[src/rtl/add_mux_pkg.sv]
// Opcode definitions shared by the add_mux_slice ALU datapath.
package add_mux_pkg;

  localparam logic [2:0] OP_ADD = 3'b000;
  localparam logic [2:0] OP_SUB = 3'b001;
  localparam logic [2:0] OP_XOR = 3'b010;
  localparam logic [2:0] OP_SLT = 3'b011;
  localparam logic [2:0] OP_MUL = 3'b100;

  // Opcodes whose result comes from the ripple adder and therefore report a carry.
  function automatic logic uses_carry(input logic [2:0] op);
    return (op == OP_ADD) || (op == OP_SUB) || (op == OP_SLT);
  endfunction

endpackage

[src/rtl/add_1bit.sv]
// Purely combinational full-adder slice used in the ripple chain.
module add_1bit (
  output logic sum,
  output logic cout,
  input  logic a,
  input  logic b,
  input  logic cin
);

  assign sum  = a ^ b ^ cin;
  assign cout = (a & b) | (a & cin) | (b & cin);

endmodule

[src/rtl/add_mux_slice.sv]
// Registered WIDTH-bit ALU core: ripple adder of add_1bit slices plus a result selector.
// Optional macro ADD_MUX_SLICE_OVF_EN enables the overflow output and the SLT overflow correction.
module add_mux_slice
  import add_mux_pkg::*;
#(
  parameter int WIDTH = 32
) (
  input  logic             clk,
  input  logic             rst_n,
  input  logic             in_valid,
  input  logic [WIDTH-1:0] a,
  input  logic [WIDTH-1:0] b,
  input  logic             cin,
  input  logic [2:0]       cntrl,
  output logic [WIDTH-1:0] out,
  output logic             cout,
  output logic             ovf,
  output logic             zero,
  output logic             out_valid
);

  // Valid-only stream: a result is produced one cycle after every in_valid
  // beat; there is no ready, so the consumer must accept every out_valid beat.

  logic [WIDTH-1:0] bin;
  logic [WIDTH-1:0] sum;
  logic [WIDTH:0]   c;
  logic [WIDTH-1:0] res;
  logic             slt_bit;
  logic             cout_d;

  assign bin  = b ^ {WIDTH{cntrl[0]}};
  assign c[0] = (cntrl == OP_ADD) ? cin : 1'b1;

  for (genvar i = 0; i < WIDTH; i++) begin : g_chain
    add_1bit u_slice (
      .sum  (sum[i]),
      .cout (c[i+1]),
      .a    (a[i]),
      .b    (bin[i]),
      .cin  (c[i])
    );
  end

`ifdef ADD_MUX_SLICE_OVF_EN
  logic ovf_raw;
  logic ovf_d;
  logic ovf_q;

  assign ovf_raw = c[WIDTH] ^ c[WIDTH-1];
  assign slt_bit = sum[WIDTH-1] ^ ovf_raw;
  assign ovf_d   = ((cntrl == OP_ADD) || (cntrl == OP_SUB)) ? ovf_raw : 1'b0;

  always_ff @(posedge clk) begin
    if (!rst_n) begin
      ovf_q <= 1'b0;
    end else if (in_valid) begin
      ovf_q <= ovf_d;
    end
  end

  assign ovf = ovf_q;
`else
  // Uncorrected sign of A-B: only meaningful when the subtraction does not overflow.
  assign slt_bit = sum[WIDTH-1];
  assign ovf     = 1'b0;
`endif

  always_comb begin
    res = '0;
    case (cntrl)
      OP_ADD,
      OP_SUB:  res = sum;
      OP_XOR:  res = a ^ b;
      OP_SLT:  res[0] = slt_bit;
      OP_MUL:  res = a & b;
      default: res = '0;
    endcase
  end

  assign cout_d = uses_carry(cntrl) ? c[WIDTH] : 1'b0;

  always_ff @(posedge clk) begin
    if (!rst_n) begin
      out       <= '0;
      cout      <= 1'b0;
      zero      <= 1'b0;
      out_valid <= 1'b0;
    end else begin
      out_valid <= in_valid;
      if (in_valid) begin
        out  <= res;
        cout <= cout_d;
        zero <= (res == '0);
      end
    end
  end

endmodule

[config.mk]
export PLATFORM = asap7
export DESIGN_NAME = add_mux_slice
export DESIGN_NICKNAME = d
export VERILOG_FILES = /design/src/rtl/add_mux_pkg.sv /design/src/rtl/add_1bit.sv /design/src/rtl/add_mux_slice.sv
export SDC_FILE = /design/constraint.sdc
export NUM_CORES = 1
export LEC_CHECK = 0
export ABC_CLOCK_PERIOD_IN_PS = 4000
export BUFFER_PORTS_ARGS = -buffer_cell BUFx2_ASAP7_75t_R
export CAP_MARGIN = 15
export CORE_MARGIN = 0.75
export CORE_UTILIZATION = 45
export CORNER = TC
export CTS_BUF_LIST = BUFx8_ASAP7_75t_R
export DETAILED_ROUTE_END_ITERATION = 12
export PLACE_DENSITY_LB_ADDON = 0.12
export SLEW_MARGIN = 20
export SYNTH_ARGS = -nofsm -noshare
export SYNTH_HDL_FRONTEND = slang
export SYNTH_SLANG_ARGS = --single-unit
[constraint.sdc]
# times in ps, capacitances in fF
create_clock -name clk -period 4000 [get_ports clk]
set_clock_uncertainty 20 [all_clocks]
set_input_delay 600 -clock clk [delete_from_list [all_inputs] [get_ports clk]]
set_output_delay 600 -clock clk [all_outputs]
set_load 2 [all_outputs]
### Word level (Yosys, flattened, before mapping)

Cells that the tools add are included.

| cells by class | value |
|---|---|
| equal/unequal tests | 4 |
| multiplexer cells | 4 |
| bitwise operators | 227 |
| reductions and logical operators | 5 |

Operator list:

| operator | count |
|---|---|
| $and 1x1->1 | 96 |
| $pmux 31 s3 | 1 |
| $or 1x1->1 | 64 |
| $xor 1x1->1 | 64 |
| $xor 32x32->32 | 2 |
| $and 32x32->32 | 1 |
| $logic_not 32->1 | 1 |
| $eq 3x2->1 const B | 2 |
| $pmux 1 s4 | 1 |
| $eq 3x1->1 const B | 1 |
| $eq 3x3->1 const B | 1 |
| $logic_not 3->1 | 1 |
| $logic_or 1x1->1 | 2 |
| $mux 1 | 2 |
| $reduce_or 2->1 | 1 |

| storage, ports and cells | value |
|---|---|
| register bits after elaboration | 35 |
| bits of input ports | 71 |
| output and inout port bits | 36 |
| logic and storage cells | 244 |

### Depth between registers and ports, before layout

Gate-level depths: netlist (run 1).

| logic depth | value |
|---|---|
| depth after elaboration | 99 |
| gate-level depth with buffers | 71 |
| gate-level depth less buffers | 68 |

### Hierarchy

From an unflattened synthesis (run 1), not the netlist that was laid out.

| unflattened totals | value |
|---|---|
| cells, all modules | 411 |
| area, all modules | 52.590 µm² |

By module, submodules not included:

| module | instances | cells each | area an instance (µm²) | sequential area each (µm²) |
|---|---|---|---|---|
| add_mux_slice | 1 | 315 | 41.393 | 10.206 |
| add_1bit | 32 | 3 | 0.350 | 0.000 |

### Worst setup path before layout (run 1)

Ideal clock, no wire load.

| path | value |
|---|---|
| kind | input to register |
| from | in cntrl[0] |
| to | reg zero |
| setup time | 20.3 ps |
| data arrival time | 2295.4 ps |
| data required time | 3959.7 ps |
| setup slack | 1664.3 ps |
| stages | 71 |
| path buffers | 4 |
| path through | BUFx2 BUFx2 BUFx2 BUFx2 OR3x1 FAx1 INVx1 FAx1 INVx1 FAx1 INVx1 FAx1 INVx1 FAx1 INVx1 FAx1 INVx1 FAx1 (+35 left out) FAx1 INVx1 FAx1 INVx1 FAx1 INVx1 FAx1 INVx1 FAx1 INVx1 FAx1 FAx1 AND2x2 XNOR2x2 AO32x1 AOI21x1 AND5x1 AO32x2 |

| between the ends | value |
|---|---|
| cells in the longest elaborated chain, start to end | 98 |
| elaborated cells between the ends (all ways) | 230 |
| classes of those cells | eq/ne (4); mux (3); bitwise (220); reduce/logical (3) |

Ends and longest elaborated chain:

| element | RTL line | text |
|---|---|---|
| start, declared | add_mux_slice.sv:14 | `input logic [2:0] cntrl,` |
| $logic_not 3->1 | add_mux_slice.sv:33, add_mux_slice.sv:71 |  |
| $mux 1 | add_mux_slice.sv:33 | `assign c[0] = (cntrl == OP_ADD) ? cin : 1'b1;` |
| $and 1x1->1 | add_1bit.sv:11 | `assign cout = (a & b) \| (a & cin) \| (b & cin);` |
| $or 1x1->1 (2 in series) | add_1bit.sv:11 |  |
| $and 1x1->1 | add_1bit.sv:11 |  |
| $or 1x1->1 (2 in series) | add_1bit.sv:11 |  |
| $and 1x1->1 | add_1bit.sv:11 |  |
| $or 1x1->1 (2 in series) | add_1bit.sv:11 |  |
| (+76 left out) | - |  |
| $or 1x1->1 (2 in series) | add_1bit.sv:11 |  |
| $and 1x1->1 | add_1bit.sv:11 |  |
| $or 1x1->1 (2 in series) | add_1bit.sv:11 |  |
| $and 1x1->1 | add_1bit.sv:11 |  |
| $or 1x1->1 (2 in series) | add_1bit.sv:11 |  |
| $xor 1x1->1 | add_1bit.sv:10 | `assign sum = a ^ b ^ cin;` |
| $pmux 1 s4 or $pmux 31 s3 (tied branches) | add_mux_slice.sv:71 | `case (cntrl)` |
| $logic_not 32->1 (*) | add_mux_slice.sv:94 | `zero <= (res == '0);` |
| end signal, assigned | add_mux_slice.sv:94 |  |
| end, declared | add_mux_slice.sv:18 | `output logic zero,` |

Every way passes the cells marked *; elsewhere a longest branch is shown, timed or not.
A chain may end at the register's enable or synchronous reset.

### Final worst setup path (run 1)

| path | value |
|---|---|
| from | in cntrl[1] |
| to | reg zero |

Same word-level chain as after synthesis.

==> summary.md, run 1 <==
| Metric | Value |
|---|---|
| Status | `finished clean` |
| Maximum clock path buffer count | `2` |
| Mapped Area | `54.2 µm²` |
| ANT cells | `0` |
| Gr ovfl total | `0` |
| DP Area | `61.6 µm²` |
| Initial DRT Pass Iterations | `4` |
| Sw frac | `0.329` |
| Comb pwr share | `0.475` |
| Worst hold path type | `flip-flop to flip-flop` |
| Min Tclk post-route | `2330 ps` |
| IO Port Bufs | `105` |
| Yosys warnings | `1` |
| Type of element launching the critical path | `input port` |
| RSZ-0062 raised after global routing | `false` |
| Vias/cell | `6.78` |
| H-tree levels | `2` |
| Reg-to-reg startpoint | `zero$_SDFFE_PN0P_` |
| Net count reported at finish | `617` |
| Worst EP required | `4015 ps` |
| Largest net degree at the start of global routing | `65` |
| Net Sw Power | `13.2 µW` |
| Die W | `12.5 µm` |
| Worst Path Buf+Inv | `30` |
| Slowest cell on crit path | `FAx1` |
| Final hold viol count | `0` |
| CP Launch Point | `cntrl[1]` |
| Hold Startpoint | `out[30]$_SDFFE_PN0P_` |
| Critical path class | `input port to flip-flop` |
| Synth Net Count | `531` |
| CTS buffer count | `5` |
| CTS tree | `done` |
| Sequential power share | `0.289` |
| Number of synthesized register bits | `35` |
| Delay-heaviest family, CP | `adder cells` |
| Placer Congestion | `0.585` |
| Design area | `62.9 µm²` |
| Clock sinks | `35` |
| Worst VDD drop | `0.000376 V` |
| Power per cell area | `635 nW/µm²` |
| Share of layout cells above drive strength 1 | `0.488` |
| Clock slew at reported path FFs | `14 ps` |
| Max-Slew Margin vs Limit | `0.440` |
| Final worst-path cycle share | `0.582` |
| P_int | `26.8 µW` |
| Yosys cell types | `34` |
| TNS Setup | `0 ps` |
| CP Max Fanout | `30` |
| Core area | `118 µm²` |
| DP HPWL | `916 µm` |
| 1st-iter DRT viols | `136` |
| Clock Latency Late Sink | `47 ps` |
| Fraction of registers with async set or reset after synthesis | `0` |
| Hold slack | `41.9 ps` |
| ANT nets after route | `0` |
| CTS hold repair buffers | `0` |
| Fmax | `0.429 GHz` |
| Most common cell after layout, fill and taps aside | `BUFx2` |
| Sequential area share after synthesis | `0.188` |
| Initial core utilization | `0.458` |
| Chip height | `12.5 µm` |
| Leak pwr | `0.0461 µW` |
| Tot GR Track Use | `0.0903` |
| Total Wirelength | `1140 µm` |
| Crit-path most repeated cell | `FAx1` |
| Arrival time worst endpoint | `2345 ps` |
| First-pass GRT wire length | `1790 µm` |
| Fin util | `0.531` |
| Most frequent cells in the layout | `BUFx2, INVx1, XOR2x2, DFFHQNx1, OA211x2` |
| Worst path max stage delay | `56 ps` |
| MaxCap Viol Count | `0` |
| Post-CTS setup buffers | `0` |
| # DRC | `0` |
| Clk pwr share | `0.236` |
| DIE AREA | `156 µm²` |
| P&R area growth vs syn | `16.2%` |
| # setup viols final | `0` |
| Most used DFF post-synth | `DFFHQNx1` |
| Routed wire per std cell | `1.91 µm` |
| Fin. max-slew vios | `0` |
| Ports | `107` |
| Routed vias | `4040` |
| Post-CTS resize count | `0` |
| Slew @ Worst Pin | `179 ps` |
| Crit path capture type | `flip-flop` |
| Syn_area_per_cell | `0.126 µm²` |
| Root buf cell | `BUFx8` |
| Site row count | `40` |
| Vias in the first global route | `3810` |
| Mapped Cells | `429` |
-- path summary, 6_finish.rpt --
kind | depth (start not counted) | slack [ps] | endpoint
setup / recovery | 69 | 1670 | zero$_SDFFE_PN0P_
hold / removal | 1 | 42 | out[30]$_SDFFE_PN0P_
setup reg to reg | 2 | 3865 | zero$_SDFFE_PN0P_
hold reg to reg | 1 | 42 | out[30]$_SDFFE_PN0P_
-- logic make-up (layout without fill, tap and decap cells) --
kind of cell / after synthesis / in the layout / synth area share
AO/OA/AOI/OAI: 81 / 81 / 0.203
adder cells (fa/ha/maj): 31 / 31 / 0.117
AND/OR/NAND/NOR: 92 / 92 / 0.175
buffers and inverters: 126 / 213 / 0.129
other: 1 / 1 / 0.000808
flip-flops: 35 / 35 / 0.188
XOR/XNOR: 63 / 63 / 0.187
-- synth_stat cells, types with 9 or more instances --
master / count / share of area
FAx1: 31 / 0.12
NAND2x1: 32 / 0.052
DFFHQNx1: 35 / 0.19
OR4x1: 9 / 0.017
AND3x1: 12 / 0.019
INVx1: 97 / 0.078
BUFx2: 20 / 0.027
XNOR2x2: 28 / 0.083
NAND3x1: 13 / 0.038
OA222x2: 24 / 0.078
XOR2x2: 35 / 0.10
OA211x2: 33 / 0.071
-- per-stage QoR --
stage                     std cells  setup slack [ps]  total power, µW
after floorplan                 429              1664             26.9
after global placement          588              1618             30.8
after detailed placement        588              1599             30.9
after CTS                       596              1652             40.2
after global routing            596              1554             41.5
final                           596              1670             40.0
-- layout make-up --
cell class | count | area [µm²]
Tap cell | 80 | 2.33
Tie cell | 1 | 0.0437
Sequential cell | 35 | 10.2
Inverter | 98 | 4.32
Multi-Input combinational cell | 267 | 36.9
Clock buffer | 7 | 1.22
Timing Repair Buffer | 107 | 7.83
Clock inverter | 1 | 0.0437
Fill cell | 654 | 55.5
-- power by group through the flow --
stage | clock network [µW] | logic [µW] | registers, µW
final | 9.42 | 19.0 | 11.6
after global routing | 9.90 | 20.0 | 11.6
after global placement | 0 | 18.9 | 11.9
after floorplan | 0 | 15.0 | 11.8
after CTS | 9.56 | 19.1 | 11.6
after detailed placement | 0 | 19.0 | 11.9
-- per-layer routing --
layer,up-vias,wire length [µm],track usage
M1,1538,-,-
M2,2190,441,0.219
M3,245,542,0.177
M4,67,106,0.0173
M5,0,47,0.0268
M6,0,0,0
M7,-,0,0
-- flip-flops by register name (all words and copies together) (netlist names) --
| name | cells |
|---|---|
| zero | 1 |
| out | 32 |
| out_valid | 1 |
| cout | 1 |
Power figures use the tool's default switching activity.
==> inputs of run 2 (changes only) <==
--- a/config.mk
+++ b/config.mk
@@ -5,7 +5,8 @@
 export SDC_FILE = /design/constraint.sdc
 export NUM_CORES = 1
 export LEC_CHECK = 0
-export ABC_CLOCK_PERIOD_IN_PS = 4000
+export ABC_AREA = 1
+export ABC_CLOCK_PERIOD_IN_PS = 2060
 export BUFFER_PORTS_ARGS = -buffer_cell BUFx2_ASAP7_75t_R
 export CAP_MARGIN = 15
 export CORE_MARGIN = 0.75
==> constraint.sdc (replaced) <==
# times in ps, capacitances in fF
create_clock -name clk -period 2060 [get_ports clk]
set_clock_uncertainty 20 [all_clocks]
set_input_delay 309 -clock clk [delete_from_list [all_inputs] [get_ports clk]]
set_output_delay 309 -clock clk [all_outputs]
set_load 2 [all_outputs]
==> run 2 against run 1 <==
Net effect:
- critical path depth up 2
- largest power group unchanged
- synthesized cell count up 21%
- highest routed layer unchanged
- worst setup slack worse by 1500 ps
- largest cell class unchanged
- first-iteration DRC count down 85%
- clock power up 55%
- critical endpoint unchanged
- wire length down 1.1%
- final area up 15%
- cell count up 17%
- sequential power up 97%
==> summary.md, run 2 <==
| Metric | Value |
|---|---|
| Core area | `137 µm²` |
| Initial DRT Pass Iterations | `2` |
| Vias in the first global route | `4105` |
| Yosys warnings | `1` |
| Min Tclk post-route | `1932 ps` |
| Vias/cell | `5.85` |
| Max FFs per register | `32` |
| DP Area | `70.9 µm²` |
| Post-CTS resize count | `0` |
| Tot GR Track Use | `0.0819` |
| Worst EP required | `2076 ps` |
| Critical path class | `input port to flip-flop` |
| Synth top cells by count | `INVx1, NAND2x1, NOR2x2` |
| Die W | `13.3 µm` |
| XOR/XNOR Fraction of Synth Area | `0.163` |
| CP Max Fanout | `4` |
| Sequential area share after synthesis | `0.162` |
| # setup viols final | `0` |
| Most frequent cells in the layout | `BUFx2, INVx1, NAND2x1` |
| Synth top area share | `0.162` |
| Placer Congestion | `0.559` |
| First-pass GRT wire length | `1870 µm` |
| Initial core utilization | `0.461` |
| Tot Pwr | `82.9 µW` |
| Worst VDD drop | `0.000441 V` |
| Largest family of logic cells by synthesized area | `simple AND/OR/NAND/NOR gates` |
| H-tree levels | `2` |
| Status | `finished clean` |
| Largest net degree at the start of global routing | `36` |
| Total Wirelength | `1120 µm` |
| Arrival time worst endpoint | `1949 ps` |
| Hold slack | `46.1 ps` |
| Number of synthesized register bits | `35` |
| Power per cell area | `1150 nW/µm²` |
| Clock sinks | `35` |
| Slew @ Worst Pin | `242 ps` |
| ANT cells | `0` |
| CTS buffer count | `5` |
| ANT nets after route | `0` |
| Syn_area_per_cell | `0.121 µm²` |
| Slowest cell on crit path | `FAx1` |
| Multi-input gate area | `45.8 µm²` |
| Post-CTS setup buffers | `0` |
| MaxCap Viol Count | `0` |
| Worst hold path type | `flip-flop to flip-flop` |
| Ports | `107` |
| Share of layout cells above drive strength 1 | `0.409` |
| Fraction of registers with async set or reset after synthesis | `0` |
| Final hold viol count | `0` |
| Type of element launching the critical path | `input port` |
| DP HPWL | `954 µm` |
| FILL cells | `810` |
| TNS Setup | `0 ps` |
| Top-count cell post-synth | `INVx1` |
| Delay-heaviest family, CP | `adder cells` |
| Net count reported at finish | `717` |
| 1st-iter DRT viols | `21` |
| Clock slew at reported path FFs | `14 ps` |
| # DRC | `0` |
| Fmax | `0.518 GHz` |
| Mapped Cells | `520` |
| Top reg by flops | `out` |
| Mapped Area | `63.0 µm²` |
| CTS tree | `done` |
| Worst Path Buf+Inv | `31` |
| RSZ-0062 raised after global routing | `false` |
| Crit-path most repeated cell | `FAx1` |
| Compound-Gate Fraction of Synth Area | `0.176` |
| Synth Net Count | `622` |
| Maximum clock path buffer count | `2` |
| P&R area growth vs syn | `14.5%` |
| Site row count | `43` |
| CTS hold repair buffers | `0` |
| Yosys cell types | `29` |
| Most used DFF post-synth | `DFFHQNx1` |
| Chip height | `13.3 µm` |
| Routed vias | `4095` |
| Fin. max-slew vios | `0` |
| Post-synthesis adder-cell area fraction | `0.100` |
| Cell taking the most area after synthesis | `DFFHQNx1` |
| Design area | `72.1 µm²` |
| Register area | `10.2 µm²` |
| DIE AREA | `178 µm²` |
| Root buf cell | `BUFx8` |
| Worst path max stage delay | `57 ps` |
| Most common cell after layout, fill and taps aside | `BUFx2` |
| Leak pwr | `0.0529 µW` |
| Simple-gate share of the synthesized area | `0.289` |
| Max-Slew Margin vs Limit | `0.243` |
| Routed wire per std cell | `1.61 µm` |
| Crit path capture type | `flip-flop` |
| Clock Latency Late Sink | `46 ps` |
| Final worst-path cycle share | `0.938` |
| Synth area leaders | `DFFHQNx1, NAND2x1, FAx1` |
| IO Port Bufs | `105` |
| Gr ovfl total | `0` |
run 2: path summary, 6_finish.rpt:
path,depth (start not counted),from,to,slack [ps]
max,71,cntrl[2],zero$_SDFFE_PN0P_,128
min,2,out[9]$_SDFFE_PN0P_,out[9]$_SDFFE_PN0P_,46
max reg2reg,3,out[31]$_SDFFE_PN0P_,out[31]$_SDFFE_PN0P_,1923
min reg2reg,2,out[9]$_SDFFE_PN0P_,out[9]$_SDFFE_PN0P_,46
run 2: cell type report:
class	instances	area share
Inverter	96	0.0598
Tap cell	86	0.0348
Clock inverter	1	0.000606
Multi-Input combinational cell	365	0.636
Tie cell	1	0.000606
Clock buffer	5	0.0121
Timing Repair Buffer	111	0.115
Sequential cell	35	0.141
run 2: cells by family after synthesis:
| group | Yosys count |
|---|---|
| XOR/XNOR | 64 |
| flip-flops | 35 |
| adder cells (fa/ha/maj) | 31 |
| AO/OA/AOI/OAI | 102 |
| buffers and inverters | 119 |
| other | 1 |
| AND/OR/NAND/NOR | 168 |
run 2: worst register-to-register path, stage delays in order, from the launching register on:
cell and delay, ps:
DFFHQNx1 48, INVx1 14, OA21x2 23, OA21x2 22
run 2: stage by stage:
step / utilization / setup WS (ps) / cells
2_1_floorplan: - / 122 / 520
3_3_place_gp: 0.519 / 61.3 / 692
3_5_place_dp: 0.519 / 45.9 / 692
4_1_cts: 0.526 / 87.0 / 698
5_1_grt: 0.528 / 12.4 / 700
6_report: 0.528 / 128 / 700
run 2: where the power goes:
| group | switching, µW | internal, µW |
|---|---|---|
| Sequential | 0.698 | 22.1 |
| Clock | 6.29 | 8.34 |
| Combinational | 25.8 | 19.6 |
run 2: layer usage:
layer | vias to the layer above | share of wire | wire, µm | global-route usage
M1 | 1684 | - | - | -
M2 | 2200 | 0.44 | 491 | 0.197
M3 | 146 | 0.47 | 523 | 0.156
M4 | 65 | 0.053 | 60 | 0.0198
M5 | 0 | 0.043 | 48 | 0.0274
M6 | 0 | 0 | 0 | 0
M7 | - | 0 | 0 | 0
==> inputs of run 3 (changes only) <==
--- a/config.mk
+++ b/config.mk
@@ -8,7 +8,8 @@
 export ABC_AREA = 1
 export ABC_CLOCK_PERIOD_IN_PS = 2060
 export BUFFER_PORTS_ARGS = -buffer_cell BUFx2_ASAP7_75t_R
-export CAP_MARGIN = 15
+export CAP_MARGIN = 0
+export CORE_ASPECT_RATIO = 0.6
 export CORE_MARGIN = 0.75
 export CORE_UTILIZATION = 45
 export CORNER = TC
==> run 3 against run 2 <==
Net effect:
- die area up 0.66%
- sequential power about the same
- total power up 2.6%
- highest routed layer unchanged
- wire length up 9.1%
==> summary.md, run 3 (synthesized netlist as in run 2, its figures left out) <==
| Metric | Value |
|---|---|
| Status | `finished clean` |
| Type of element launching the critical path | `input port` |
| Placer Congestion | `0.545` |
| Crit-path most repeated cell | `FAx1` |
| Critical path class | `input port to flip-flop` |
| Hold Startpoint | `zero$_SDFFE_PN0P_` |
| Arrival time worst endpoint | `1953 ps` |
| Vias/cell | `6.20` |
| Vias in the first global route | `4154` |
| IO Port Bufs | `105` |
| Worst path max stage delay | `56 ps` |
| Global routing usage on M4 | `0.0256` |
| Die W | `16.8 µm` |
| Worst VDD drop | `0.000530 V` |
| Fmax | `0.516 GHz` |
| Slowest cell on crit path | `FAx1` |
| Crit path capture type | `flip-flop` |
| DIE AREA | `179 µm²` |
| Fin. max-slew vios | `0` |
| CP Max Fanout | `4` |
| Min Tclk post-route | `1936 ps` |
| Slew @ Worst Pin | `242 ps` |
| M2 GRT Util | `0.240` |
| Ports | `107` |
| Most common cell after layout, fill and taps aside | `BUFx2` |
| RSZ-0062 raised after global routing | `false` |
| Routed vias | `4222` |
| Worst Path Buf+Inv | `31` |
| Max-Slew Margin vs Limit | `0.245` |
| Sw frac | `0.406` |
| Final hold viol count | `0` |
| Root buf cell | `BUFx8` |
| H-tree levels | `2` |
| Total Wirelength | `1230 µm` |
| Share of layout cells above drive strength 1 | `0.413` |
| Clock slew at reported path FFs | `15 ps` |
| First-pass GRT wire length | `2000 µm` |
| ANT cells | `0` |
| Clk pwr share | `0.194` |
| Delay-heaviest family, CP | `adder cells` |
| Maximum clock path buffer count | `2` |
| Gr ovfl total | `0` |
| Clock sinks | `35` |
| P_int | `50.4 µW` |
| Sequential power share | `0.267` |
| Largest net degree at the start of global routing | `36` |
| CTS buffer count | `5` |
| CTS hold repair buffers | `0` |
| FILL cells | `775` |
| Comb pwr share | `0.539` |
| DP HPWL | `1040 µm` |
| Tot GR Track Use | `0.0877` |
| TNS Setup | `0 ps` |
| Top reg by flops | `out` |
| CTS tree | `done` |
| Design area | `71.5 µm²` |
| Fin cells | `681` |
| # setup viols final | `0` |
| # DRC | `0` |
| Site row count | `33` |
| P&R area growth vs syn | `13.6%` |
| Reg2Reg Capture Point | `out[25]$_SDFFE_PN0P_` |
| Chip height | `10.7 µm` |
| Initial core utilization | `0.464` |
| Power per cell area | `1190 nW/µm²` |
| Post-CTS resize count | `0` |
| Worst hold path type | `flip-flop to flip-flop` |
| Flop-to-flop setup slack | `1922 ps` |
| Critical Path Sink | `zero$_SDFFE_PN0P_` |
| Net count reported at finish | `716` |
| Final worst-path cycle share | `0.940` |
| Reg-to-reg startpoint | `out[25]$_SDFFE_PN0P_` |
| MaxCap Viol Count | `0` |
| Clock Latency Late Sink | `47 ps` |
| Initial DRT Pass Iterations | `2` |
| Inst Count DP | `672` |
| Net Sw Power | `34.5 µW` |
| Hold slack | `45.9 ps` |
| Routed wire per std cell | `1.80 µm` |
| CP Launch Point | `cntrl[2]` |
| GR peak layer | `M2` |
| 1st-iter DRT viols | `99` |
| Most frequent cells in the layout | `BUFx2, INVx1, NAND2x1` |
| Reg2Reg Depth | `3` |
| Total stage count of the critical path | `71` |
| ANT nets after route | `0` |
| Fin util | `0.527` |
| GR Util M3 | `0.144` |
| Worst EP required | `2077 ps` |
| DP Area | `70.3 µm²` |
| Leak pwr | `0.0528 µW` |
| Core area | `136 µm²` |
| Max FFs per register | `32` |
-- run 3: cell types whose count changed in the layout (fill, tap and decap cells not counted), sizes merged --
cell / delta
BUF: -1
INV: +2
-- run 3: metal layers --
layer,vias up,wire length [µm]
M7,-,0
M6,0,0
M5,0,41
M4,61,115
M3,228,485
M2,2249,583
M1,1684,-
-- run 3: metrics by stage --
step                setup WS (ps)  total power [µW]
floorplan                     122              60.8
global placement             56.6              69.0
detailed placement           46.5              69.4
CTS                          88.5              85.5
global route                 5.23              88.5
finish                        124              85.0
-- run 3: timing repair --
| action | in CTS | in global routing |
|---|---|---|
| endpoints found under the setup margin | 0 | 1 |
| setup buffers | 0 | 1 |
| hold endpoints to repair | 0 | 0 |
-- run 3: cell type report --
type                       instances  area [µm²]  area share
multi-input combinational        365        45.8       0.641
sequential                        35        10.2       0.143
timing repair buffer             110        8.09       0.113
inverter                          96        4.33      0.0605
tap                               66        1.92      0.0269
clock buffer                       5       0.875      0.0122
clock inverter                     3       0.233     0.00326
tie                                1      0.0437    0.000611
-- run 3: worst min path at each step --
stage	end	slack (ps)	depth (start not counted)
floorplan	out[10]$_SDFFE_PN0P_	44	2
global placement	zero$_SDFFE_PN0P_	46	3
detailed placement	out[4]$_SDFFE_PN0P_	46	2
CTS	zero$_SDFFE_PN0P_	46	3
global route	out[14]$_SDFFE_PN0P_	48	2
finish	zero$_SDFFE_PN0P_	46	3
-- run 3: worst reg2reg max path: stages (launching register included) --
cell and delay (ps):
DFFHQNx1 49, INVx1 15, OA21x2 23, OA21x2 22
-- run 3: power groups by stage --
stage	clock network [µW]	registers [µW]	logic [µW]
6_report	16.5	22.7	45.8
5_1_grt	17.3	22.8	48.4
4_1_cts	16.6	22.7	46.1
3_5_place_dp	0	23.4	46.0
3_3_place_gp	0	23.4	45.6
2_1_floorplan	0	23.2	37.6
